===== src/rtl/btb_ctrl_pkg.sv =====
// btb_ctrl_pkg: shared types and defaults for the BTB write-side controller.
//   - BTB_ADDR_W / BTB_TABLE_DEPTH / BTB_TR_QUEUE_DEPTH : configuration defaults
//   - btb_ctrl_state_e : flush sequencer state encoding
//   - btb_tr_ent_t     : one buffered training event
package btb_ctrl_pkg;

  localparam int BTB_ADDR_W         = 32;
  localparam int BTB_TABLE_DEPTH    = 8;
  localparam int BTB_TR_QUEUE_DEPTH = 4;

  typedef enum logic {
    BTB_CTRL_IDLE = 1'b0,
    BTB_CTRL_WALK = 1'b1
  } btb_ctrl_state_e;

  // The address fields are sized by BTB_ADDR_W. The top checks at elaboration
  // that its ADDR parameter matches this width.
  typedef struct packed {
    logic                  taken_;
    logic [BTB_ADDR_W-1:0] addr;
    logic [BTB_ADDR_W-1:0] tar_addr;
  } btb_tr_ent_t;

endpackage


===== src/rtl/btb_tr_queue.sv =====
// btb_tr_queue: multi-push (SIMBRCOM), single-pop in-order FIFO of training
// events. Active slots in a push are compacted into consecutive entries in
// ascending slot order. flush empties the queue by snapping rd to wr. A flush
// also suppresses any push or pop in the same cycle.
//   clk, reset_         : clock, async active-low reset (pointers only)
//   push_en             : caller permits pushing this cycle (caller checks room)
//   push_[SIMBRCOM]     : per-slot push, active-low
//   push_data[SIMBRCOM] : per-slot payload
//   pop                 : remove head (ignored when empty)
//   flush               : discard all entries
//   head                : entry at rd
//   count               : wr - rd
module btb_tr_queue
  import btb_ctrl_pkg::*;
#(
  parameter int SIMBRCOM = 2,
  parameter int QDEPTH   = 4
) (
  input  logic                          clk,
  input  logic                          reset_,
  input  logic                          push_en,
  input  logic [SIMBRCOM-1:0]           push_,
  input  btb_tr_ent_t [SIMBRCOM-1:0]    push_data,
  input  logic                          pop,
  input  logic                          flush,
  output btb_tr_ent_t                   head,
  output logic [$clog2(QDEPTH):0]       count
);

  localparam int AW = $clog2(QDEPTH);
  localparam int PW = AW + 1;   // the extra bit separates full from empty

  btb_tr_ent_t               mem [QDEPTH];
  logic [PW-1:0]             rd, wr;
  logic [SIMBRCOM-1:0]       push_v;
  logic [SIMBRCOM-1:0][PW-1:0] slot_ofs;
  logic [PW-1:0]             n_push;
  logic                      do_pop;

  assign push_v = (push_en && !flush) ? ~push_ : '0;
  assign count  = wr - rd;
  assign do_pop = pop && !flush && (count != '0);
  assign head   = mem[rd[AW-1:0]];

  // Offset of each slot = number of active slots below it. Idle slots are
  // skipped, which closes the gaps.
  always_comb begin
    slot_ofs[0] = '0;
    for (int i = 1; i < SIMBRCOM; i++)
      slot_ofs[i] = slot_ofs[i-1] + PW'(push_v[i-1]);
    n_push = slot_ofs[SIMBRCOM-1] + PW'(push_v[SIMBRCOM-1]);
  end

  always_ff @(posedge clk) begin
    for (int i = 0; i < SIMBRCOM; i++)
      if (push_v[i]) mem[AW'(wr + slot_ofs[i])] <= push_data[i];
  end

  always_ff @(posedge clk or negedge reset_) begin
    if (!reset_) begin
      rd <= '0;
      wr <= '0;
    end else if (flush) begin
      rd <= wr;
    end else begin
      wr <= wr + n_push;
      if (do_pop) rd <= rd + PW'(1);
    end
  end

endmodule


===== src/rtl/btb_train_ctrl.sv =====
// btb_train_ctrl: sequences all write traffic into the BTB.
// Commit-time training events (up to SIMBRCOM per cycle) go into an in-order
// queue and issue one per cycle on the tr_* port. A flush request drops the
// queue and walks every BTB entry through the invalidate port.
//   clk, reset_               : clock, async active-low reset
//   com_, com_taken_          : per-slot commit / taken, active-low
//   com_addr, com_tar_addr    : per-slot PC / target, slot i at [i*ADDR +: ADDR]
//   com_stall                 : commit must hold; this cycle's slots are not taken
//   flush_req                 : pulse, discard queue and invalidate whole BTB
//   flush_busy                : invalidate walk in progress
//   tr_commit_, tr_taken_,
//   tr_addr, tr_tar_addr      : registered train strobe (active-low) and payload
//   inv_en, inv_idx           : registered invalidate strobe and entry index
module btb_train_ctrl
  import btb_ctrl_pkg::*;
#(
  parameter int ADDR     = BTB_ADDR_W,
  parameter int BTB_D    = BTB_TABLE_DEPTH,
  parameter int SIMBRCOM = 2,
  parameter int QDEPTH   = BTB_TR_QUEUE_DEPTH
) (
  input  logic                       clk,
  input  logic                       reset_,
  input  logic [SIMBRCOM-1:0]        com_,
  input  logic [SIMBRCOM-1:0]        com_taken_,
  input  logic [SIMBRCOM*ADDR-1:0]   com_addr,
  input  logic [SIMBRCOM*ADDR-1:0]   com_tar_addr,
  output logic                       com_stall,
  input  logic                       flush_req,
  output logic                       flush_busy,
  output logic                       tr_commit_,
  output logic                       tr_taken_,
  output logic [ADDR-1:0]            tr_addr,
  output logic [ADDR-1:0]            tr_tar_addr,
  output logic                       inv_en,
  output logic [$clog2(BTB_D)-1:0]   inv_idx
);

  localparam int IW = $clog2(BTB_D);
  localparam int CW = $clog2(QDEPTH) + 1;

  if (ADDR != BTB_ADDR_W) begin : g_bad_addr
    $error("btb_train_ctrl: ADDR must equal btb_ctrl_pkg::BTB_ADDR_W");
  end
  if (QDEPTH < SIMBRCOM || (QDEPTH & (QDEPTH - 1)) != 0) begin : g_bad_qdepth
    $error("btb_train_ctrl: QDEPTH must be a power of 2 and >= SIMBRCOM");
  end
  if ((BTB_D & (BTB_D - 1)) != 0 || BTB_D < 2) begin : g_bad_btb_d
    $error("btb_train_ctrl: BTB_D must be a power of 2 and >= 2");
  end

  btb_ctrl_state_e             state;
  btb_tr_ent_t [SIMBRCOM-1:0]  slot_ent;
  btb_tr_ent_t                 q_head;
  logic [CW-1:0]               q_count;
  logic [CW-1:0]               q_free;
  logic                        accept;
  logic                        pop;

  always_comb begin
    slot_ent = '0;
    for (int i = 0; i < SIMBRCOM; i++) begin
      slot_ent[i].taken_   = com_taken_[i];
      slot_ent[i].addr     = com_addr[i*ADDR +: ADDR];
      slot_ent[i].tar_addr = com_tar_addr[i*ADDR +: ADDR];
    end
  end

  // Stall is a function of registered state only, so commit never sees a
  // combinational path back from its own inputs. A flush request landing in
  // a non-stalled cycle still drops that cycle's slots; the queue suppresses
  // the push.
  assign q_free    = CW'(QDEPTH) - q_count;
  assign com_stall = (q_free < CW'(SIMBRCOM)) || (state != BTB_CTRL_IDLE);
  assign accept    = !com_stall;
  assign pop       = (state == BTB_CTRL_IDLE) && !flush_req && (q_count != '0);

  btb_tr_queue #(
    .SIMBRCOM (SIMBRCOM),
    .QDEPTH   (QDEPTH)
  ) u_queue (
    .clk       (clk),
    .reset_    (reset_),
    .push_en   (accept),
    .push_     (com_),
    .push_data (slot_ent),
    .pop       (pop),
    .flush     (flush_req),
    .head      (q_head),
    .count     (q_count)
  );

  // Issue register. The payload holds between strobes. Because pop is
  // suppressed during a walk and in the flush cycle, no strobe can coincide
  // with inv_en.
  always_ff @(posedge clk or negedge reset_) begin
    if (!reset_) begin
      tr_commit_  <= 1'b1;
      tr_taken_   <= 1'b1;
      tr_addr     <= '0;
      tr_tar_addr <= '0;
    end else begin
      tr_commit_ <= !pop;
      if (pop) begin
        tr_taken_   <= q_head.taken_;
        tr_addr     <= q_head.addr;
        tr_tar_addr <= q_head.tar_addr;
      end
    end
  end

  // Flush sequencer. inv_idx follows the entry being invalidated. A repeated
  // flush_req restarts the walk from entry 0.
  always_ff @(posedge clk or negedge reset_) begin
    if (!reset_) begin
      state      <= BTB_CTRL_IDLE;
      inv_en     <= 1'b0;
      inv_idx    <= '0;
      flush_busy <= 1'b0;
    end else begin
      case (state)
        BTB_CTRL_IDLE: begin
          if (flush_req) begin
            state      <= BTB_CTRL_WALK;
            inv_en     <= 1'b1;
            inv_idx    <= '0;
            flush_busy <= 1'b1;
          end
        end
        BTB_CTRL_WALK: begin
          if (flush_req) begin
            inv_idx <= '0;
          end else if (inv_idx == IW'(BTB_D - 1)) begin
            state      <= BTB_CTRL_IDLE;
            inv_en     <= 1'b0;
            inv_idx    <= '0;
            flush_busy <= 1'b0;
          end else begin
            inv_idx <= inv_idx + IW'(1);
          end
        end
        default: state <= BTB_CTRL_IDLE;
      endcase
    end
  end

endmodule

===== config.mk =====
export PLATFORM = ihp-sg13g2
export DESIGN_NAME = btb_train_ctrl
export DESIGN_NICKNAME = d
export VERILOG_FILES = /design/src/rtl/btb_ctrl_pkg.sv /design/src/rtl/btb_tr_queue.sv /design/src/rtl/btb_train_ctrl.sv
export SDC_FILE = /design/constraint.sdc
export NUM_CORES = 1
export LEC_CHECK = 0
export BUFFER_PORTS_ARGS = -buffer_cell sg13g2_buf_2
export CORE_ASPECT_RATIO = 0.6
export CORE_MARGIN = 35
export CORE_UTILIZATION = 40
export DETAILED_ROUTE_END_ITERATION = 12
export PLACE_DENSITY = 0.55
export SLEW_MARGIN = 5
export SYNTH_ARGS = -nofsm -noshare
export SYNTH_HDL_FRONTEND = slang
export SYNTH_HIERARCHICAL = 1
export SYNTH_SLANG_ARGS = --single-unit

===== constraint.sdc =====
create_clock -name clk -period 2.7 [get_ports clk]
set_input_delay 0.27 -clock clk [delete_from_list [all_inputs] [get_ports clk]]
set_output_delay 0.27 -clock clk [all_outputs]
set_load 0.02 [all_outputs]

===== ihp-sg13g2_excerpts/config.mk =====
# Excerpt of ihp-sg13g2/config.mk
# A value set with ?= is a default, which the design's own settings replace.
export DONT_USE_CELLS += \
sg13g2_lgcp_1 \
sg13g2_sighold \
sg13g2_slgcp_1 \
sg13g2_dfrbp_2
export CORE_MARGIN ?= 17.5
export PLACE_DENSITY ?= 0.65
export MIN_ROUTING_LAYER    ?= Metal2
export MAX_ROUTING_LAYER    ?= Metal5

===== ihp-sg13g2_excerpts/tech.lef =====
# Excerpt of ihp-sg13g2/lef/sg13g2_tech.lef
LAYER Metal2
  TYPE ROUTING ;
  DIRECTION VERTICAL ;
  PITCH 0.48 ;
  WIDTH 0.20 ;
END Metal2
LAYER Metal3
  TYPE ROUTING ;
  DIRECTION HORIZONTAL ;
  PITCH 0.42 ;
  WIDTH 0.20 ;
END Metal3
LAYER Metal4
  TYPE ROUTING ;
  DIRECTION VERTICAL ;
  PITCH 0.48 ;
  WIDTH 0.20 ;
END Metal4
LAYER Metal5
  TYPE ROUTING ;
  DIRECTION HORIZONTAL ;
  PITCH 0.42 ;
  WIDTH 0.20 ;
END Metal5
# Excerpt of ihp-sg13g2/lef/sg13g2_stdcell.lef
SITE CoreSite
  CLASS CORE ;
  SIZE 0.48 BY 3.78 ;
END CoreSite

===== ihp-sg13g2_excerpts/setRC.tcl =====
# Excerpt of ihp-sg13g2/setRC.tcl
# Resistance in kohm and capacitance in pF, per um of wire. Final timing uses extracted values instead.
set_layer_rc -layer Metal2 -resistance 2.53519E-03 -capacitance 1.69121E-04
set_layer_rc -layer Metal3 -resistance 1.54329E-03 -capacitance 1.82832E-04
set_layer_rc -layer Metal4 -resistance 6.31424E-04 -capacitance 1.66454E-04
set_layer_rc -layer Metal5 -resistance 6.84051E-04 -capacitance 8.57431E-05
set_wire_rc -signal -resistance 2.07259E-03 -capacitance 1.73072E-04
set_wire_rc -clock -resistance 2.48603E-03 -capacitance 1.44812E-04

===== ihp-sg13g2_excerpts/cells.lib =====
/* Excerpt of the cell library that the flow read, with its values unchanged. It holds, for a
   selection of cell families, the type with the most instances after synthesis of the first run.
   Some cells of the worst setup path after layout of the first run are included. Some of that
   path's arcs have their delay table, in full. Other cells, attributes and tables are omitted. */
/* ihp-sg13g2/lib/sg13g2_stdcell_typ_1p20V_25C.lib */
library (sg13g2_stdcell_typ_1p20V_25C) {
  delay_model : table_lookup;
  capacitive_load_unit (1,pf);
  leakage_power_unit : "1pW";
  time_unit : "1ns";
  voltage_unit : "1V";
  nom_temperature : 25;
  nom_voltage : 1.2;
  operating_conditions (sg13g2_stdcell_typ_1p20V_25C) {
    process : 1;
    temperature : 25;
    voltage : 1.2;
  }
  lu_table_template (TIMING_DELAY_7x7ds1) {
    variable_1 : input_net_transition;
    variable_2 : total_output_net_capacitance;
  }
  cell (sg13g2_a221oi_1) {
    area : 14.5152;
    cell_leakage_power : 157.856;
    pin (Y) {
      direction : "output";
      function : "!((A1*A2)+(B1*B2)+C1)";
    }
    pin (A1) {
      direction : "input";
      capacitance : 0.00296655;
    }
    pin (A2) {
      direction : "input";
      capacitance : 0.00300247;
    }
    pin (B1) {
      direction : "input";
      capacitance : 0.00292453;
    }
    pin (B2) {
      direction : "input";
      capacitance : 0.00302059;
    }
    pin (C1) {
      direction : "input";
      capacitance : 0.0028559;
    }
  }
  cell (sg13g2_and3_1) {
    area : 12.7008;
    cell_leakage_power : 146.662;
    pin (X) {
      direction : "output";
      function : "(A*B*C)";
    }
    pin (A) {
      direction : "input";
      capacitance : 0.00253572;
    }
    pin (B) {
      direction : "input";
      capacitance : 0.00251441;
    }
    pin (C) {
      direction : "input";
      capacitance : 0.00252248;
    }
  }
  cell (sg13g2_buf_2) {
    area : 9.072;
    pin (X) {
      direction : "output";
      function : "A";
      timing () {
        related_pin : "A";
        timing_sense : positive_unate;
        timing_type : combinational;
        cell_rise (TIMING_DELAY_7x7ds1) {
          index_1 ("0.0186, 0.0966, 0.174, 0.3294, 0.6408, 1.263, 2.5074");
          index_2 ("0.001, 0.0468, 0.078, 0.1296, 0.216, 0.36, 0.6");
          values ( \
            "0.0560683, 0.126202, 0.169967, 0.241918, 0.362315, 0.562233, 0.895548", \
            "0.0935084, 0.164723, 0.20844, 0.280341, 0.400506, 0.601202, 0.934418", \
            "0.117733, 0.190429, 0.234213, 0.306203, 0.42641, 0.626761, 0.960431", \
            "0.152792, 0.229717, 0.272788, 0.344359, 0.46425, 0.664215, 0.997503", \
            "0.200937, 0.287749, 0.330368, 0.401223, 0.520785, 0.719891, 1.05289", \
            "0.26609, 0.368462, 0.411913, 0.48229, 0.601108, 0.800279, 1.13212", \
            "0.354724, 0.48041, 0.528316, 0.600564, 0.719995, 0.917843, 1.24889" \
          );
        }
      }
    }
    pin (A) {
      direction : "input";
      capacitance : 0.00261926;
    }
  }
  cell (sg13g2_dfrbpq_1) {
    area : 48.9888;
    cell_leakage_power : 510.516;
    pin (Q) {
      direction : "output";
      function : "IQ";
    }
    pin (CLK) {
      direction : "input";
      capacitance : 0.00276968;
    }
    pin (D) {
      direction : "input";
      capacitance : 0.00141962;
    }
    pin (RESET_B) {
      direction : "input";
      capacitance : 0.00508666;
    }
    ff (IQ,IQN) {
      clear : "RESET_B'";
      clocked_on : "CLK";
      next_state : "D";
    }
  }
  cell (sg13g2_inv_1) {
    area : 5.4432;
    cell_leakage_power : 63.0032;
    pin (Y) {
      direction : "output";
      function : "!(A)";
    }
    pin (A) {
      direction : "input";
      capacitance : 0.00286745;
    }
  }
  cell (sg13g2_mux2_1) {
    area : 18.144;
    cell_leakage_power : 246.339;
    pin (X) {
      direction : "output";
      function : "(!S*A0)+(S*A1)";
    }
    pin (A0) {
      direction : "input";
      capacitance : 0.00278055;
    }
    pin (A1) {
      direction : "input";
      capacitance : 0.00288461;
    }
    pin (S) {
      direction : "input";
      capacitance : 0.00505031;
    }
  }
  cell (sg13g2_or3_1) {
    area : 12.7008;
    pin (X) {
      direction : "output";
      function : "(A+B+C)";
      timing () {
        related_pin : "C";
        timing_sense : positive_unate;
        timing_type : combinational;
        cell_fall (TIMING_DELAY_7x7ds1) {
          index_1 ("0.0186, 0.0966, 0.174, 0.3294, 0.6408, 1.263, 2.5074");
          index_2 ("0.001, 0.0234, 0.039, 0.0648, 0.108, 0.18, 0.3");
          values ( \
            "0.11264, 0.18736, 0.225768, 0.284654, 0.381402, 0.541525, 0.807811", \
            "0.141305, 0.216676, 0.254781, 0.314059, 0.410709, 0.570823, 0.837259", \
            "0.164365, 0.241043, 0.27962, 0.339115, 0.436031, 0.596188, 0.862563", \
            "0.199386, 0.278259, 0.316905, 0.37684, 0.474305, 0.634851, 0.901166", \
            "0.247848, 0.333104, 0.372336, 0.432446, 0.529649, 0.690653, 0.957826", \
            "0.310212, 0.407046, 0.448191, 0.509213, 0.606431, 0.766258, 1.0334", \
            "0.393843, 0.510343, 0.555991, 0.619816, 0.718433, 0.879112, 1.14576" \
          );
        }
      }
    }
    pin (A) {
      direction : "input";
      capacitance : 0.00259423;
    }
    pin (B) {
      direction : "input";
      capacitance : 0.00252763;
    }
    pin (C) {
      direction : "input";
      capacitance : 0.00240308;
    }
  }
}

[Yosys cells after proc, flatten, opt, wreduce, memory -nomap -nowiden]
Memory sizes are Yosys's and may differ from the RTL's. A register that Yosys moved wholly into a read port is not among the register bits.
Cells that the tools add are included.
Storage, ports and cells
  bits in registers: 12
  RAM bits: 260
  bits of input ports: 135
  output and inout port bits: 72
  logic and storage cells: 53
  memories kept: 1
Cells by class
  $add $sub $neg: 7
  magnitude comparators: 1
  eq/ne operators: 4
  multiplexer cells: 19
  bitwise logic cells: 2
  reduce and logical (&&, ||, !) cells: 13
Memory list
  u_queue.mem: depth 4, bits a word 65, read ports 1, clocked after Yosys merged registers in 1, write ports 2, line btb_tr_queue.sv:33  | btb_tr_ent_t mem [QDEPTH];
Operators with widths (count)
  3-bit 2-to-1 mux: 5
  1-bit 2-to-1 mux: 10
  3-bit by 1-bit adder with 3-bit output, second input constant: 2
  3-bit one-hot mux with 2 select lines: 1
  1-bit logical AND: 5
  1-bit logical NOT: 4
  2-bit inequality test, second input constant: 2
  1-bit one-hot mux with 2 select lines: 2
  3-bit by 2-bit adder with 3-bit output: 1
  3-bit equality test, second input constant: 1
  3-bit by 2-bit < comparator with 1-bit output, second input constant: 1
  3-bit AND reduction: 1
  3-bit nonzero test: 1
  3-bit subtractor: 1
  3-bit subtractor, first input constant: 1
  1-bit by 1-bit adder with 2-bit output: 1
  2-bit by 1-bit adder with 2-bit output: 1
  2-bit 2-to-1 mux: 1
  2-bit by 1-bit inequality test with 1-bit output, second input constant: 1
  2-bit NOT: 1
  2-bit nonzero test: 1
  1-bit logical OR: 1
  1-bit NOT: 1

[Depth between registers and ports, before layout]
Gate-level depths: netlist of the first run.
  depth after elaboration: 9
  depth in mapped cells: 18
  gate-level depth less buffers: 11

[Hierarchy]
Netlist of the first run, hierarchy kept.
By module, submodules not included
  btb_tr_queue: instances 1, cells an instance 1458, area an instance 30432.9 um2, seq. area each 13031.0 um2
  btb_train_ctrl: instances 1, cells an instance 170, area an instance 5158.3 um2, seq. area each 3478.2 um2

[Least setup slack after synthesis of the first run]
OpenSTA, ideal clock, no wires.
  path type: register to register
  start point: reg u_queue.wr[1]
  end point: mem u_queue/mem[1][14] in the netlist's numbering
  setup time: 0.122 ns
  arrival time: 1.735 ns
  required time: 2.578 ns
  setup slack: 0.843 ns
  stages on the path, launching flop included: 19
  buffers on the path: 7
  period minus slack after synthesis: 1.857 ns
  cells stage by stage: dfrbpq_1 -> buf_8 -> buf_16 -> inv_8 -> buf_2 -> nand2_1 -> a21oi_1 -> xnor2_1 -> a21oi_1 -> a21oi_1 -> nor2_1 -> nand2b_2 -> buf_8 -> or4_1 -> buf_4 -> buf_16 -> buf_16 -> mux2_1 -> mux2_1
RTL lines
  from (decl): line btb_tr_queue.sv:34  | logic [PW-1:0] rd, wr;
  from (signal assigned): line btb_tr_queue.sv:66  | wr <= wr + n_push;
  to (decl): line btb_tr_queue.sv:33

[The excerpt's cells in the synthesized netlist of the first run]
Instances and area
  dfrbpq_1: count 337, area of all instances 16509.2 um2
  mux2_1: count 326, area of all instances 5914.9 um2
  inv_1: count 136, area of all instances 740.3 um2
  a221oi_1: count 131, area of all instances 1901.5 um2
  and3_1: count 131, area of all instances 1663.8 um2
  or3_1: count 130, area of all instances 1651.1 um2
  buf_2: count 55, area of all instances 499.0 um2
  other types (31): count 382, area of all instances 6711.4 um2
  total: count 1628, area of all instances 35591.2 um2

[Cell delays on the worst setup path of the routed design of the first run]
Extracted parasitics: loads include the wires, and delays are computed at the effective capacitance, not at the whole load.
Start of the path
  path type: register to register
  clock arrival at the launching flip-flop: 0.2741 ns
Arcs
  dfrbpq_1: timing arc CLK to Q, edges rise to fall, input wire delay 0.0000 ns, input slew 0.0242 ns, output load 0.0260 pF, arc delay 0.2174 ns
  nand2b_1: timing arc A_N to Y, edges fall to fall, input wire delay 0.0002 ns, input slew 0.0853 ns, output load 0.0196 pF, arc delay 0.1700 ns
  a21oi_1: timing arc A1 to Y, edges fall to rise, input wire delay 0.0003 ns, input slew 0.1252 ns, output load 0.0083 pF, arc delay 0.1246 ns
  xnor2_1: timing arc B to Y, edges rise to fall, input wire delay 0.0001 ns, input slew 0.0941 ns, output load 0.0152 pF, arc delay 0.1338 ns
  a21oi_1: timing arc B1 to Y, edges fall to rise, input wire delay 0.0000 ns, input slew 0.1138 ns, output load 0.0052 pF, arc delay 0.1023 ns
  a21oi_1: timing arc B1 to Y, edges rise to fall, input wire delay 0.0000 ns, input slew 0.0819 ns, output load 0.0084 pF, arc delay 0.0636 ns
  nor2_1: timing arc B to Y, edges fall to rise, input wire delay 0.0001 ns, input slew 0.0873 ns, output load 0.0144 pF, arc delay 0.1414 ns
  nand2b_2: timing arc B to Y, edges rise to fall, input wire delay 0.0002 ns, input slew 0.1432 ns, output load 0.0435 pF, arc delay 0.1813 ns
  nor2_2: timing arc B to Y, edges fall to rise, input wire delay 0.0009 ns, input slew 0.1623 ns, output load 0.0752 pF, arc delay 0.3139 ns
  buf_2: timing arc A to X, edges rise to rise, input wire delay 0.0015 ns, input slew 0.3240 ns, output load 0.0171 pF, arc delay 0.1785 ns
  buf_1: timing arc A to X, edges rise to rise, input wire delay 0.0002 ns, input slew 0.0551 ns, output load 0.0418 pF, arc delay 0.1817 ns
  buf_1: timing arc A to X, edges rise to rise, input wire delay 0.0005 ns, input slew 0.1757 ns, output load 0.0259 pF, arc delay 0.1778 ns
  a221oi_1: timing arc A1 to Y, edges rise to fall, input wire delay 0.0006 ns, input slew 0.1124 ns, output load 0.0053 pF, arc delay 0.1131 ns
  or3_1: timing arc C to X, edges fall to fall, input wire delay 0.0001 ns, input slew 0.0946 ns, output load 0.0043 pF, arc delay 0.1518 ns
At the end point
  arrival time: 2.5300 ns
  required time: 2.8562 ns
  setup slack: 0.3262 ns

==> load_flow_metrics.sql, run 1 <==
INSERT INTO impl_metrics (metric_group, metric, value, unit) VALUES
('sta', 'fin_worst_skew', '0.00788', 'ns'),
('synthesis', 'yosysTopAreaCellShare', '46.4', '%'),
('die', 'initial_core_util', '40.8', '%'),
('worst_setup_path', 'timing.critical_path.mode_cell', 'a21oi_1', ''),
('sta', 'finalSetupViolCount', '0', ''),
('worst_setup_path', 'timing_worst_setup_path_type', 'register to register', ''),
('synthesis', 'syn_avg_cell_area', '21.9', 'um^2'),
('power', 'max-vdd-ir-drop', '5.53', 'mV'),
('worst_setup_path', 'start_kind', 'register', ''),
('layout', 'insertedDiodeCount', '0', ''),
('layout', 'most_common_cell_after_layout_fill_and_taps_aside', 'dfrbpq_1', ''),
('worst_setup_path', 'cpMaxStageDelayCell', 'nor2_2', ''),
('worst_setup_path', 'crit_chain', 'nand2b_1 > a21oi_1 > xnor2_1 > a21oi_1 > a21oi_1 > nor2_1 > nand2b_2 > nor2_2 > buf_2 > buf_1 > buf_1 > a221oi_1 > or3_1', ''),
('route', 'route.detailed.wl_per_inst', '36.6', 'um'),
('job', 'maxCapViolations', '0', ''),
('place', 'port_buffers', '206', ''),
('sta', 'timing.max_slew.rel_slack', '72.1', '%'),
('cts', 'cts.sinks', '337', ''),
('cts', 'clock_path_buffers', '3', ''),
('layout', 'share_of_post_route_cells_with_drive_strength_above_1', '14.6', '%'),
('power', 'power.net_switching', '0.00340', 'W'),
('worst_setup_path', 'cp.required', '2.86', 'ns'),
('synthesis', 'yosysWarningCount', '4', ''),
('cts', 'worstSkewPairLatency', '0.28', 'ns'),
('layout', 'num-nets-final', '2391', ''),
('cts', 'root_buffer', 'buf_16', ''),
('layout', 'area_growth', '16.8', '%'),
('place', 'dp_wirelength', '64.8', 'mm'),
('sta', 'max_slew.worst_pin.slew', '0.700', 'ns'),
('sta', 'timing_hold_violations_final', '0', ''),
('grt', 'global_route.overflow_total', '0', ''),
('synthesis', 'synthTopCellsByArea', 'dfrbpq_1 (46%), mux2_1 (17%), mux4_1 (7.0%)', ''),
('grt', 'global_route_wire_length_before_repair', '120', 'mm'),
('grt', 'maximum_number_of_pins_on_one_net_before_global_route_repair', '9', ''),
('sta', 'fin_hold_ws', '0.181', 'ns'),
('synthesis', 'synthDistinctLibCells', '38', ''),
('power', 'netSwitchingFraction', '21.8', '%'),
('worst_setup_path', 'critical_path_end_type', 'register', ''),
('power', 'pleak', '3130', 'nW'),
('worst_setup_path', 'critical_path.top_delay_family', 'simple AND/OR/NAND/NOR gates', ''),
('cts', 'post_cts.resized_instances', '0', ''),
('die', 'die_y', '301', 'um'),
('synthesis', 'flip_flop_and_latch_count_after_synthesis', '337', ''),
('route', 'finalWirelength', '82.8', 'mm'),
('synthesis', 'synth.yosys.seq_area_share', '46.4', '%'),
('worst_setup_path', 'number_of_buffers_and_inverters_on_the_critical_path', '3', ''),
('sta', 'timing.final.crit_period', '2.37', 'ns'),
('outcome', 'outcome', 'complete, no violations', ''),
('route', 'antenna_left', '0', ''),
('sta', 'rsz0062_at_grt', 'false', ''),
('cts', 'clkSlewWorstSetupHoldPaths', '0.02', 'ns'),
('grt', 'gr-usage-all-layers', '7.61', '%'),
('hold_path', 'hold_path.class', 'input pin to register', ''),
('route', 'remaining_drc_errors', '0', ''),
('cts', 'cts-htree-levels', '3', ''),
('sta', 'final_max_slew_viol_count', '0', ''),
('synthesis', 'synthesis.instances', '1628', ''),
('power', 'power_frac_clock', '30.3', '%'),
('cts', 'holdBufCountCts', '0', ''),
('die', 'io_pins', '207', ''),
('die', 'floorplan.core_area', '87300', 'um^2'),
('cts', 'post-cts-setup-buffer-count', '0', ''),
('die', 'floorplan.tapcells', '0', ''),
('layout', 'fin_util', '47.6', '%'),
('route', 'dr.first_iter.drc_count', '679', ''),
('layout', 'layout_common_cells', 'dfrbpq_1 (337), mux2_1 (326), tiehi (260)', ''),
('synthesis', 'synth_largest_area_cell', 'dfrbpq_1', ''),
('route', 'route.detailed.vias_per_inst', '6.27', ''),
('cts', 'cts_tree', 'done', ''),
('power', 'pwr-share-comb', '19.5', '%'),
('die', 'die_w', '455', 'um');
## layout make-up
type                            count  area [um^2]  area share, %
Clock buffer                       58         2630           6.33
Multi-Input combinational cell    986        15600           37.5
Sequential cell                   337        16500           39.7
Inverter                          137          758           1.83
Tie cell                          260         1890           4.54
Clock inverter                      1         5.44         0.0131
Timing Repair Buffer              482         4190           10.1
## synthesized netlist by cell type
library cell / number
dfrbpq_1: 337
mux2_1: 326
inv_1: 136
a221oi_1: 131
and3_1: 131
and2_1: 130
or3_1: 130
mux4_1: 65
buf_2: 55
buf_4: 42
buf_8: 29
buf_1: 24
buf_16: 17
nor2_1: 10
nand2b_1: 7
o21ai_1: 6
xor2_1: 6
nand2_1: 5
nand3_1: 5
xnor2_1: 5
a21oi_1: 4
or2_1: 4
nand3b_1: 3
nor3_2: 3
nor3_1: 2
nor4_2: 2
or4_1: 2
a21o_1: 1
a21oi_2: 1
a22oi_1: 1
and4_1: 1
inv_8: 1
nand2b_2: 1
nand4_1: 1
nor2_2: 1
nor2b_1: 1
nor4_1: 1
tiehi: 1
## logic make-up after synthesis
kind of cell / count (synthesis) / synth area share (%)
compound gates: 144 / 5.70
buf+inv: 304 / 9.82
flops: 337 / 46.4
simple gates: 440 / 14.0
xor+xnor: 11 / 0.449
other cells: 1 / 0.0204
mux: 391 / 23.6
## routing by layer
metal	GRT usage [%]	wire length, um	share of wire (%)	up-vias
Metal1	-	-	-	7276
Metal2	17.5	42100	51	6658
Metal3	13.3	39200	47	236
Metal4	0.0152	1400	1.7	0
Metal5	0	0	0	-
## state kept, by name, summed over array words and instances (netlist names), 3 cells and up
| name | cells |
|---|---|
| u_queue/mem | 260 |
| u_queue/rd | 3 |
| inv_idx | 3 |
| tr_addr | 32 |
| tr_tar_addr | 32 |
| u_queue/wr | 3 |
## stage by stage
step           total power [W]  setup slack (ns)  cell area, um^2  cells
3_3_place_gp            0.0110             0.365            38900   2201
5_1_grt                 0.0162             0.164            41600   2261
3_5_place_dp            0.0110             0.354            38900   2202
4_1_cts                 0.0157             0.342            41600   2261
2_1_floorplan           0.0100             0.843            37500   1887
6_report                0.0156             0.326            41600   2261
## path summary, 6_finish.rpt
check | start | to | slack, ns | cells past startpoint
max reg2reg | u_queue/wr[0] | u_queue/mem[0][3] | 0.33 | 13
min | flush_req | inv_idx[0] | 0.18 | 2
min reg2reg | tr_taken_ | tr_taken_ | 0.30 | 2
max in group asynchronous | reset_ | tr_tar_addr[23] | 1.71 | 4
max | u_queue/wr[0] | u_queue/mem[0][3] | 0.33 | 13
min in group asynchronous | reset_ | tr_addr[17] | 0.28 | 1
## power groups by stage
stage / clock network (W) / registers (W) / logic (W)
after floorplan: 0 / 0.00798 / 0.00202
after global placement: 0 / 0.00790 / 0.00308
after detailed placement: 0 / 0.00791 / 0.00308
after CTS: 0.00478 / 0.00786 / 0.00310
after global routing: 0.00497 / 0.00791 / 0.00332
final: 0.00474 / 0.00784 / 0.00305
No activity file was read; power rests on OpenSTA's default activity.
==> inputs of run 2 (changes only) <==
--- a/config.mk
+++ b/config.mk
@@ -5,12 +5,12 @@
 export SDC_FILE = /design/constraint.sdc
 export NUM_CORES = 1
 export LEC_CHECK = 0
-export BUFFER_PORTS_ARGS = -buffer_cell sg13g2_buf_2
 export CORE_ASPECT_RATIO = 0.6
 export CORE_MARGIN = 35
 export CORE_UTILIZATION = 40
 export DETAILED_ROUTE_END_ITERATION = 12
-export PLACE_DENSITY = 0.55
+export DONT_BUFFER_PORTS = 1
+export PLACE_DENSITY = 0.53
 export SLEW_MARGIN = 5
 export SYNTH_ARGS = -nofsm -noshare
 export SYNTH_HDL_FRONTEND = slang
==> run 2 against run 1 <==
Sequential share of layout area is 2.2 points higher. Clock skew increased by 0.0011 ns. Sequential power up 3.3%. Worst setup slack better by 0.018 ns. Power fell by 2.1%. Register-to-register slack better by 0.02 ns. Core utilization decreased by 2.5 points. Critical endpoint is now u_queue/mem[2][49]. Highest routed layer is now Metal5.
==> load_flow_metrics.sql, run 2 (synthesis results as in run 1) <==
INSERT INTO impl_metrics (metric_group, metric, value, unit) VALUES
('layout', 'layout_common_cells', 'dfrbpq_1 (337), mux2_1 (326), tiehi (260)', ''),
('worst_setup_path', 'timing.critical_path.fanout_max', '8', ''),
('cts', 'root_buffer', 'buf_16', ''),
('sta', 'finalSetupViolCount', '0', ''),
('worst_setup_path', 'timing_worst_setup_path_type', 'register to register', ''),
('grt', 'gr-usage-all-layers', '7.62', '%'),
('worst_setup_path', 'critPathMaxStageDelay', '0.28', 'ns'),
('place', 'port_buffers', '0', ''),
('route', 'route.detailed.vias_per_inst', '6.55', ''),
('grt', 'number_of_global_route_vias_before_repair', '14400', ''),
('layout', 'insertedDiodeCount', '0', ''),
('die', 'io_pins', '207', ''),
('route', 'antenna_left', '0', ''),
('power', 'max-vdd-ir-drop', '4.81', 'mV'),
('die', 'die_w', '455', 'um'),
('worst_setup_path', 'start_kind', 'register', ''),
('sta', 'rsz0062_at_grt', 'false', ''),
('grt', 'global_route_wire_length_before_repair', '119', 'mm'),
('layout', 'multi_input_comb_area', '15600', 'um^2'),
('die', 'die_area', '137000', 'um^2'),
('layout', 'area_growth', '10.7', '%'),
('layout', 'fin_util', '45.1', '%'),
('route', 'detail_route.first_pass.iterations', '5', ''),
('sta', 'final_max_slew_viol_count', '0', ''),
('layout', 'num-nets-final', '2157', ''),
('power', 'cellPowerDensity', '388', 'nW/um^2'),
('power', 'pleak', '3240', 'nW'),
('worst_setup_path', 'endpoint_of_the_worst_slack_reg_to_reg_timing_path', 'u_queue/mem[2][49]', ''),
('worst_setup_path', 'regToRegStartpoint', 'u_queue/wr[1]', ''),
('worst_setup_path', 'critical_path_end_type', 'register', ''),
('worst_setup_path', 'critical_path_arrival', '2.52', 'ns'),
('sta', 'fin_worst_skew', '0.00901', 'ns'),
('die', 'core.rowCount', '60', ''),
('job', 'maxCapViolations', '0', ''),
('worst_setup_path', 'crit_chain', 'xnor2_1 > xor2_1 > or2_1 > a21oi_1 > nor2_1 > nand2b_2 > nor3_2 > buf_2 > buf_2 > buf_1 > a221oi_1 > or3_1', ''),
('sta', 'timing.max_slew.rel_slack', '75.4', '%'),
('route', 'route.detailed.wl_per_inst', '40.8', 'um'),
('die', 'floorplan.core_area', '87300', 'um^2'),
('die', 'die_y', '301', 'um'),
('worst_setup_path', 'cpMaxStageDelayCell', 'dfrbpq_1', ''),
('sta', 'max_slew.worst_pin.slew', '0.617', 'ns'),
('cts', 'post-cts-setup-buffer-count', '0', ''),
('power', 'total_power', '0.0153', 'W'),
('layout', 'filler_cell_count', '5013', ''),
('hold_path', 'hold_path.class', 'input pin to register', ''),
('sta', 'max_clock_freq', '424', 'MHz'),
('place', 'gp_routability_congestion', '0.509', ''),
('route', 'vias_post_dr', '13300', ''),
('outcome', 'outcome', 'complete, no violations', ''),
('cts', 'clkSlewWorstSetupHoldPaths', '0.03', 'ns'),
('sta', 'timing_hold_violations_final', '0', ''),
('worst_setup_path', 'r2r.worst_path.cells', '12', ''),
('hold_path', 'hold-path-cell-count', '1', ''),
('sta', 'final_min_period_over_clock_period', '87.3', '%'),
('place', 'dp_wirelength', '64.2', 'mm'),
('cts', 'post_cts.resized_instances', '0', ''),
('route', 'finalWirelength', '82.7', 'mm'),
('cts', 'clock_path_buffers', '3', ''),
('die', 'floorplan.tapcells', '0', ''),
('sta', 'total_negative_setup_slack', '0', 'ns'),
('cts', 'cts_inserted_buffers', '52', ''),
('hold_path', 'holdCritStartpoint', 'flush_req', ''),
('layout', 'final-seq-area', '16500', 'um^2'),
('route', 'dr.first_iter.drc_count', '591', ''),
('layout', 'most_common_cell_after_layout_fill_and_taps_aside', 'dfrbpq_1', ''),
('grt', 'antenna_found_initial', '0', ''),
('cts', 'cts.sinks', '337', ''),
('layout', 'largest_register_ffs', '260', ''),
('cts', 'cts-htree-levels', '3', ''),
('hold_path', 'worst_hold_path.endpoint', 'state', ''),
('worst_setup_path', 'timing.critical_path.mode_cell', 'buf_2', ''),
('cts', 'worstSkewPairLatency', '0.29', 'ns'),
('sta', 'timing.final.crit_period', '2.36', 'ns'),
('grt', 'maximum_number_of_pins_on_one_net_before_global_route_repair', '78', ''),
('die', 'initial_core_util', '40.8', '%'),
('worst_setup_path', 'ff2ff_setup_slack', '0.34', 'ns'),
('worst_setup_path', 'cp.required', '2.86', 'ns'),
('sta', 'drv_fanout', '0', ''),
('cts', 'cts_tree', 'done', ''),
('grt', 'global_route.overflow_total', '0', ''),
('layout', 'share_of_post_route_cells_with_drive_strength_above_1', '5.43', '%'),
('route', 'remaining_drc_errors', '0', '');
## run 2: changes by cell type in the layout (fill, tap and decap cells not counted), sizes merged
cell | before | now
buf | 540 | 305
dlygate4sd3 | 0 | 1
## run 2: critical path: cells and delay by family, from the launching register on
family	cells	cell delay, ns
AOI/OAI and AO/OA	2	0.22
xor gates and xnor gates	2	0.35
buffers and inverters	3	0.60
and+or+nand+nor	5	0.79
DFF	1	0.28
## run 2: worst max path at each step
stage | end | from | cells past startpoint
floorplan | u_queue/mem[1][14] | u_queue/wr[1] | 18
global placement | tr_tar_addr[18] | u_queue/rd[0] | 6
detailed placement | tr_tar_addr[18] | u_queue/rd[0] | 6
CTS | u_queue/mem[1][27] | u_queue/rd[1] | 10
global route | u_queue/mem[2][52] | u_queue/wr[1] | 12
finish | u_queue/mem[2][49] | u_queue/wr[1] | 12
## run 2: per-stage QoR
stage	setup slack (ns)	instances	hold slack (ns)	area, um^2
6_report	0.344	2027	0.0888	39400
5_1_grt	0.143	2027	0.0342	39400
4_1_cts	0.352	2027	0.0392	39400
3_5_place_dp	0.342	1967	0.295	36800
3_3_place_gp	0.342	1967	0.296	36800
2_1_floorplan	0.843	1887	0.269	37500
## run 2: layout make-up
type | instances | share of cell area (%)
clock buffers | 58 | 6.68
clock inverters | 1 | 0.0138
inverters | 137 | 1.92
multi-input cells | 986 | 39.5
flip-flops and latches | 337 | 41.9
tie cells | 260 | 4.79
repair buffers | 248 | 5.18
## run 2: power by group
| part | switching [W] | total, W | internal, W |
|---|---|---|---|
| registers | 0.000520 | 0.00810 | 0.00758 |
| logic | 0.00114 | 0.00245 | 0.00131 |
| clock network | 0.00163 | 0.00475 | 0.00312 |
| total | 0.00328 | 0.0153 | 0.0120 |
## run 2: timing repair
action,4_1_cts,5_1_grt
endpoints found under the hold margin,3,0
hold buffers,1,0
endpoints found under the setup margin,0,0
## run 2: routing by layer
metal	vias up	track usage (%)	wire, um	share of wire [%]
Metal1	6793	-	-	-
Metal2	6357	16.4	39900	48
Metal3	115	14.2	42100	51
Metal4	3	0.0122	639	0.77
Metal5	-	0	10	0.012
==> inputs of run 3 (changes only) <==
--- a/config.mk
+++ b/config.mk
@@ -5,11 +5,13 @@
 export SDC_FILE = /design/constraint.sdc
 export NUM_CORES = 1
 export LEC_CHECK = 0
+export ABC_AREA = 1
 export CORE_ASPECT_RATIO = 0.6
 export CORE_MARGIN = 35
 export CORE_UTILIZATION = 40
 export DETAILED_ROUTE_END_ITERATION = 12
 export DONT_BUFFER_PORTS = 1
+export GPL_TIMING_DRIVEN = 0
 export PLACE_DENSITY = 0.53
 export SLEW_MARGIN = 5
 export SYNTH_ARGS = -nofsm -noshare
==> run 3 against run 2 <==
Clock skew barely moved. Sequential power shrank 1%. Area after synthesis up 3.2%. Critical path depth is 10 higher. Core utilization is 2.3 points higher. Global-route usage is 2.0 points higher. Largest power group unchanged. Critical path type unchanged. Clock-buffer cell count unchanged.
==> load_flow_metrics.sql, run 3 <==
INSERT INTO impl_metrics (metric_group, metric, value, unit) VALUES
('hold_path', 'hold-path-cell-count', '1', ''),
('synthesis', 'synthDistinctLibCells', '27', ''),
('power', 'p_seq_share', '53.3', '%'),
('sta', 'max_clock_freq', '399', 'MHz'),
('sta', 'fin_worst_skew', '0.00859', 'ns'),
('route', 'route.detailed.vias_per_inst', '5.91', ''),
('worst_setup_path', 'crit_chain', 'buf_2 > buf_2 > inv_1 > nor2_1 > o21ai_1 > nand2_1 > nand2_1 > inv_1 > nor3_1 > nor3_2 > inv_2 > nor3_2 > nand2_2 > nand4_1 > buf_2 > buf_8 > buf_2 > buf_2 > buf_1 > nand2_1 > nand3_1 > nand2_2', ''),
('route', 'finalWirelength', '108', 'mm'),
('die', 'io_pins', '207', ''),
('worst_setup_path', 'start_kind', 'register', ''),
('outcome', 'outcome', 'complete, no violations', ''),
('route', 'dr.first_iter.drc_count', '736', ''),
('worst_setup_path', 'number_of_buffers_and_inverters_on_the_critical_path', '10', ''),
('synthesis', 'synthesis.instances', '2382', ''),
('sta', 'drv_fanout', '0', ''),
('worst_setup_path', 'path_depth', '22', ''),
('worst_setup_path', 'critical_path.top_delay_family', 'buffers and inverters', ''),
('cts', 'root_buffer', 'buf_16', ''),
('power', 'pwr-share-comb', '14.8', '%'),
('synthesis', 'synthTopCellsByCount', 'nand2_1 (505), dfrbpq_1 (337), nand3_1 (333)', ''),
('synthesis', 'yosysWarningCount', '4', ''),
('worst_setup_path', 'critPathMaxStageDelay', '0.24', 'ns'),
('synthesis', 'synth-compound-area-share', '10.2', '%'),
('worst_setup_path', 'timing.critical_path.mode_cell', 'buf_2', ''),
('power', 'power_frac_clock', '31.9', '%'),
('layout', 'insertedDiodeCount', '0', ''),
('layout', 'share_of_post_route_cells_with_drive_strength_above_1', '27.0', '%'),
('synthesis', 'flip_flop_and_latch_count_after_synthesis', '337', ''),
('synthesis', 'yosys.area_share.xor_xnor', '0.356', '%'),
('sta', 'fin_hold_ws', '0.0925', 'ns'),
('route', 'detail_route.first_pass.iterations', '4', ''),
('cts', 'cts-htree-levels', '3', ''),
('route', 'antenna_left', '0', ''),
('sta', 'rsz0062_at_grt', 'false', ''),
('hold_path', 'hold_path.class', 'input pin to register', ''),
('layout', 'most_common_cell_after_layout_fill_and_taps_aside', 'nand2_1', ''),
('layout', 'layout_common_cells', 'nand2_1 (505), dfrbpq_1 (337), nand3_1 (333)', ''),
('synthesis', 'synthMuxAreaShare', '0.0494', '%'),
('grt', 'gr-usage-all-layers', '9.63', '%'),
('worst_setup_path', 'cp.required', '2.86', 'ns'),
('sta', 'timing_hold_violations_final', '0', ''),
('power', 'cellPowerDensity', '350', 'nW/um^2'),
('grt', 'antenna_found_initial', '0', ''),
('worst_setup_path', 'critical_path_end_type', 'register', ''),
('worst_setup_path', 'critical_path_arrival', '2.67', 'ns'),
('cts', 'clock_path_buffers', '3', ''),
('sta', 'final_min_period_over_clock_period', '92.9', '%'),
('power', 'pleak', '3220', 'nW'),
('place', 'gp_routability_congestion', '0.498', ''),
('synthesis', 'post-synth-top-count-cell', 'nand2_1', ''),
('sta', 'max_slew.worst_pin.slew', '0.447', 'ns'),
('synthesis', 'syn_avg_cell_area', '15.4', 'um^2'),
('sta', 'finalSetupViolCount', '0', ''),
('synthesis', 'yosys.area_share.simple', '32.8', '%'),
('die', 'floorplan.core_area', '90100', 'um^2'),
('synthesis', 'synthFlopType', 'dfrbpq_1', ''),
('grt', 'global_route.overflow_total', '0', ''),
('job', 'maxCapViolations', '0', ''),
('die', 'core.rowCount', '61', ''),
('synthesis', 'dominant_combinational_cell_family_by_area_after_synthesis', 'simple AND/OR/NAND/NOR gates', ''),
('grt', 'maximum_number_of_pins_on_one_net_before_global_route_repair', '78', ''),
('layout', 'largest_register_ffs', '260', ''),
('sta', 'total_negative_setup_slack', '0', 'ns'),
('synthesis', 'synth_largest_area_cell', 'dfrbpq_1', ''),
('cts', 'cts_tree', 'done', ''),
('synthesis', 'synth.yosys.seq_area_share', '45.0', '%'),
('route', 'vias_post_dr', '17000', ''),
('die', 'die_y', '305', 'um'),
('sta', 'timing.max_slew.rel_slack', '82.2', '%'),
('synthesis', 'synthTopCellsByArea', 'dfrbpq_1 (45%), nand2_1 (10%), nand2_2 (9.0%)', ''),
('worst_setup_path', 'r2r.worst_path.cells', '22', ''),
('power', 'netSwitchingFraction', '23.2', '%'),
('sta', 'final_max_slew_viol_count', '0', ''),
('layout', 'area_growth', '16.4', '%'),
('cts', 'holdBufCountCts', '0', ''),
('route', 'route.detailed.wl_per_inst', '37.6', 'um'),
('cts', 'cts_inserted_buffers', '52', ''),
('die', 'die_area', '141000', 'um^2'),
('die', 'initial_core_util', '40.8', '%'),
('die', 'die_w', '461', 'um'),
('cts', 'worstSkewPairLatency', '0.29', 'ns'),
('die', 'floorplan.tapcells', '0', ''),
('worst_setup_path', 'cpMaxStageDelayCell', 'buf_1', ''),
('place', 'port_buffers', '0', ''),
('route', 'remaining_drc_errors', '0', ''),
('synthesis', 'synth_area', '36700', 'um^2'),
('synthesis', 'yosysTopAreaCellShare', '45.0', '%'),
('grt', 'global_route_wire_length_before_repair', '151', 'mm'),
('layout', 'num-nets-final', '3004', ''),
('cts', 'clkSlewWorstSetupHoldPaths', '0.03', 'ns'),
('power', 'max-vdd-ir-drop', '14.3', 'mV'),
('sta', 'timing.final.crit_period', '2.51', 'ns'),
('power', 'cellInternalPower', '0.0115', 'W'),
('grt', 'number_of_global_route_vias_before_repair', '18000', ''),
('power', 'power.net_switching', '0.00347', 'W'),
('place', 'dp_wirelength', '87.1', 'mm'),
('worst_setup_path', 'timing_worst_setup_path_type', 'register to register', ''),
('worst_setup_path', 'timing.critical_path.fanout_max', '8', ''),
('cts', 'cts.sinks', '337', '');
## run 3: changes by cell type in the layout (fill, tap and decap cells not counted), moves of 64 or more
cell / change
nor2_1: +95
nand2_1: +500
and3_1: -131
and2_1: -130
a221oi_1: -131
mux4_1: -65
a22oi_1: +64
nand3_1: +328
nor2_2: +105
o21ai_1: +128
mux2_1: -325
or3_1: -130
a21oi_2: +102
nand2_2: +304
## run 3: cells by family (layout without fill, tap and decap cells)
kind of cell	after synthesis	in the layout
simple gates	1364	1364
other cells	1	260
flops	337	337
buf+inv	333	566
xor+xnor	9	9
compound gates	337	337
mux	1	1
## run 3: worst paths after layout
check,from,to,slack (ns)
min in group asynchronous,reset_,tr_addr[14],0.10
hold reg to reg,u_queue/mem[3][21],u_queue/mem[3][21],0.29
setup / recovery,u_queue/rd[0],u_queue/mem[3][34],0.19
hold / removal,flush_req,state,0.09
setup reg to reg,u_queue/rd[0],u_queue/mem[3][34],0.19
max in group asynchronous,reset_,tr_tar_addr[24],2.51
## run 3: worst register-to-register path, stage delays in order, from the launching register on
cell and delay (ns):
dfrbpq_1 0.17, buf_2 0.07, buf_2 0.13, inv_1 0.09, nor2_1 0.07, o21ai_1 0.07
nand2_1 0.05, nand2_1 0.08, inv_1 0.06, nor3_1 0.05, nor3_2 0.10, inv_2 0.07
nor3_2 0.17, nand2_2 0.15, nand4_1 0.08, buf_2 0.10, buf_8 0.08, buf_2 0.18
buf_2 0.16, buf_1 0.24, nand2_1 0.10, nand3_1 0.07, nand2_2 0.05
## run 3: layer usage
metal | share of wire, % | routed length (um) | vias up | GRT usage [%]
Metal1 | - | - | 8688 | -
Metal2 | 46 | 49400 | 7982 | 19.8
Metal3 | 52 | 56100 | 314 | 18.5
Metal4 | 1.9 | 2030 | 13 | 0.00879
Metal5 | 0.55 | 594 | - | 0.195
## run 3: power groups by stage
stage / Sequential, W / Combinational [W] / Clock (W)
2_1_floorplan: 0.00793 / 0.00138 / 0
3_3_place_gp: 0.00803 / 0.00198 / 0
3_5_place_dp: 0.00805 / 0.00215 / 0
4_1_cts: 0.00799 / 0.00217 / 0.00480
5_1_grt: 0.00803 / 0.00243 / 0.00499
6_report: 0.00798 / 0.00222 / 0.00477
## run 3: area by class of cell
cell class	instances	area, um^2
Clock inverter	1	5.44
Tie cell	260	1890
Timing Repair Buffer	174	1490
Clock buffer	58	2630
Buffer	181	3450
Sequential cell	337	16500
Inverter	152	842
Multi-Input combinational cell	1711	15900
Fill cell	5372	47400
## run 3: stage by stage
stage	cells	worst slack, ns	total power (W)	utilization, %	area, um^2
global route	2874	0.00111	0.0154	47.4	42700
CTS	2871	0.00539	0.0150	47.2	42600
global placement	2641	0.460	0.0100	42.8	38600
detailed placement	2810	-0.684	0.0102	44.2	39800
finish	2874	0.191	0.0150	47.4	42700
floorplan	2641	0.858	0.00931	-	38600
## run 3: repair_timing
item	4_1_cts	5_1_grt
setup buffers	2	3
setup endpoints to repair	185	168
gates resized for setup	37	43
pin swaps	1	5
cloned	0	0
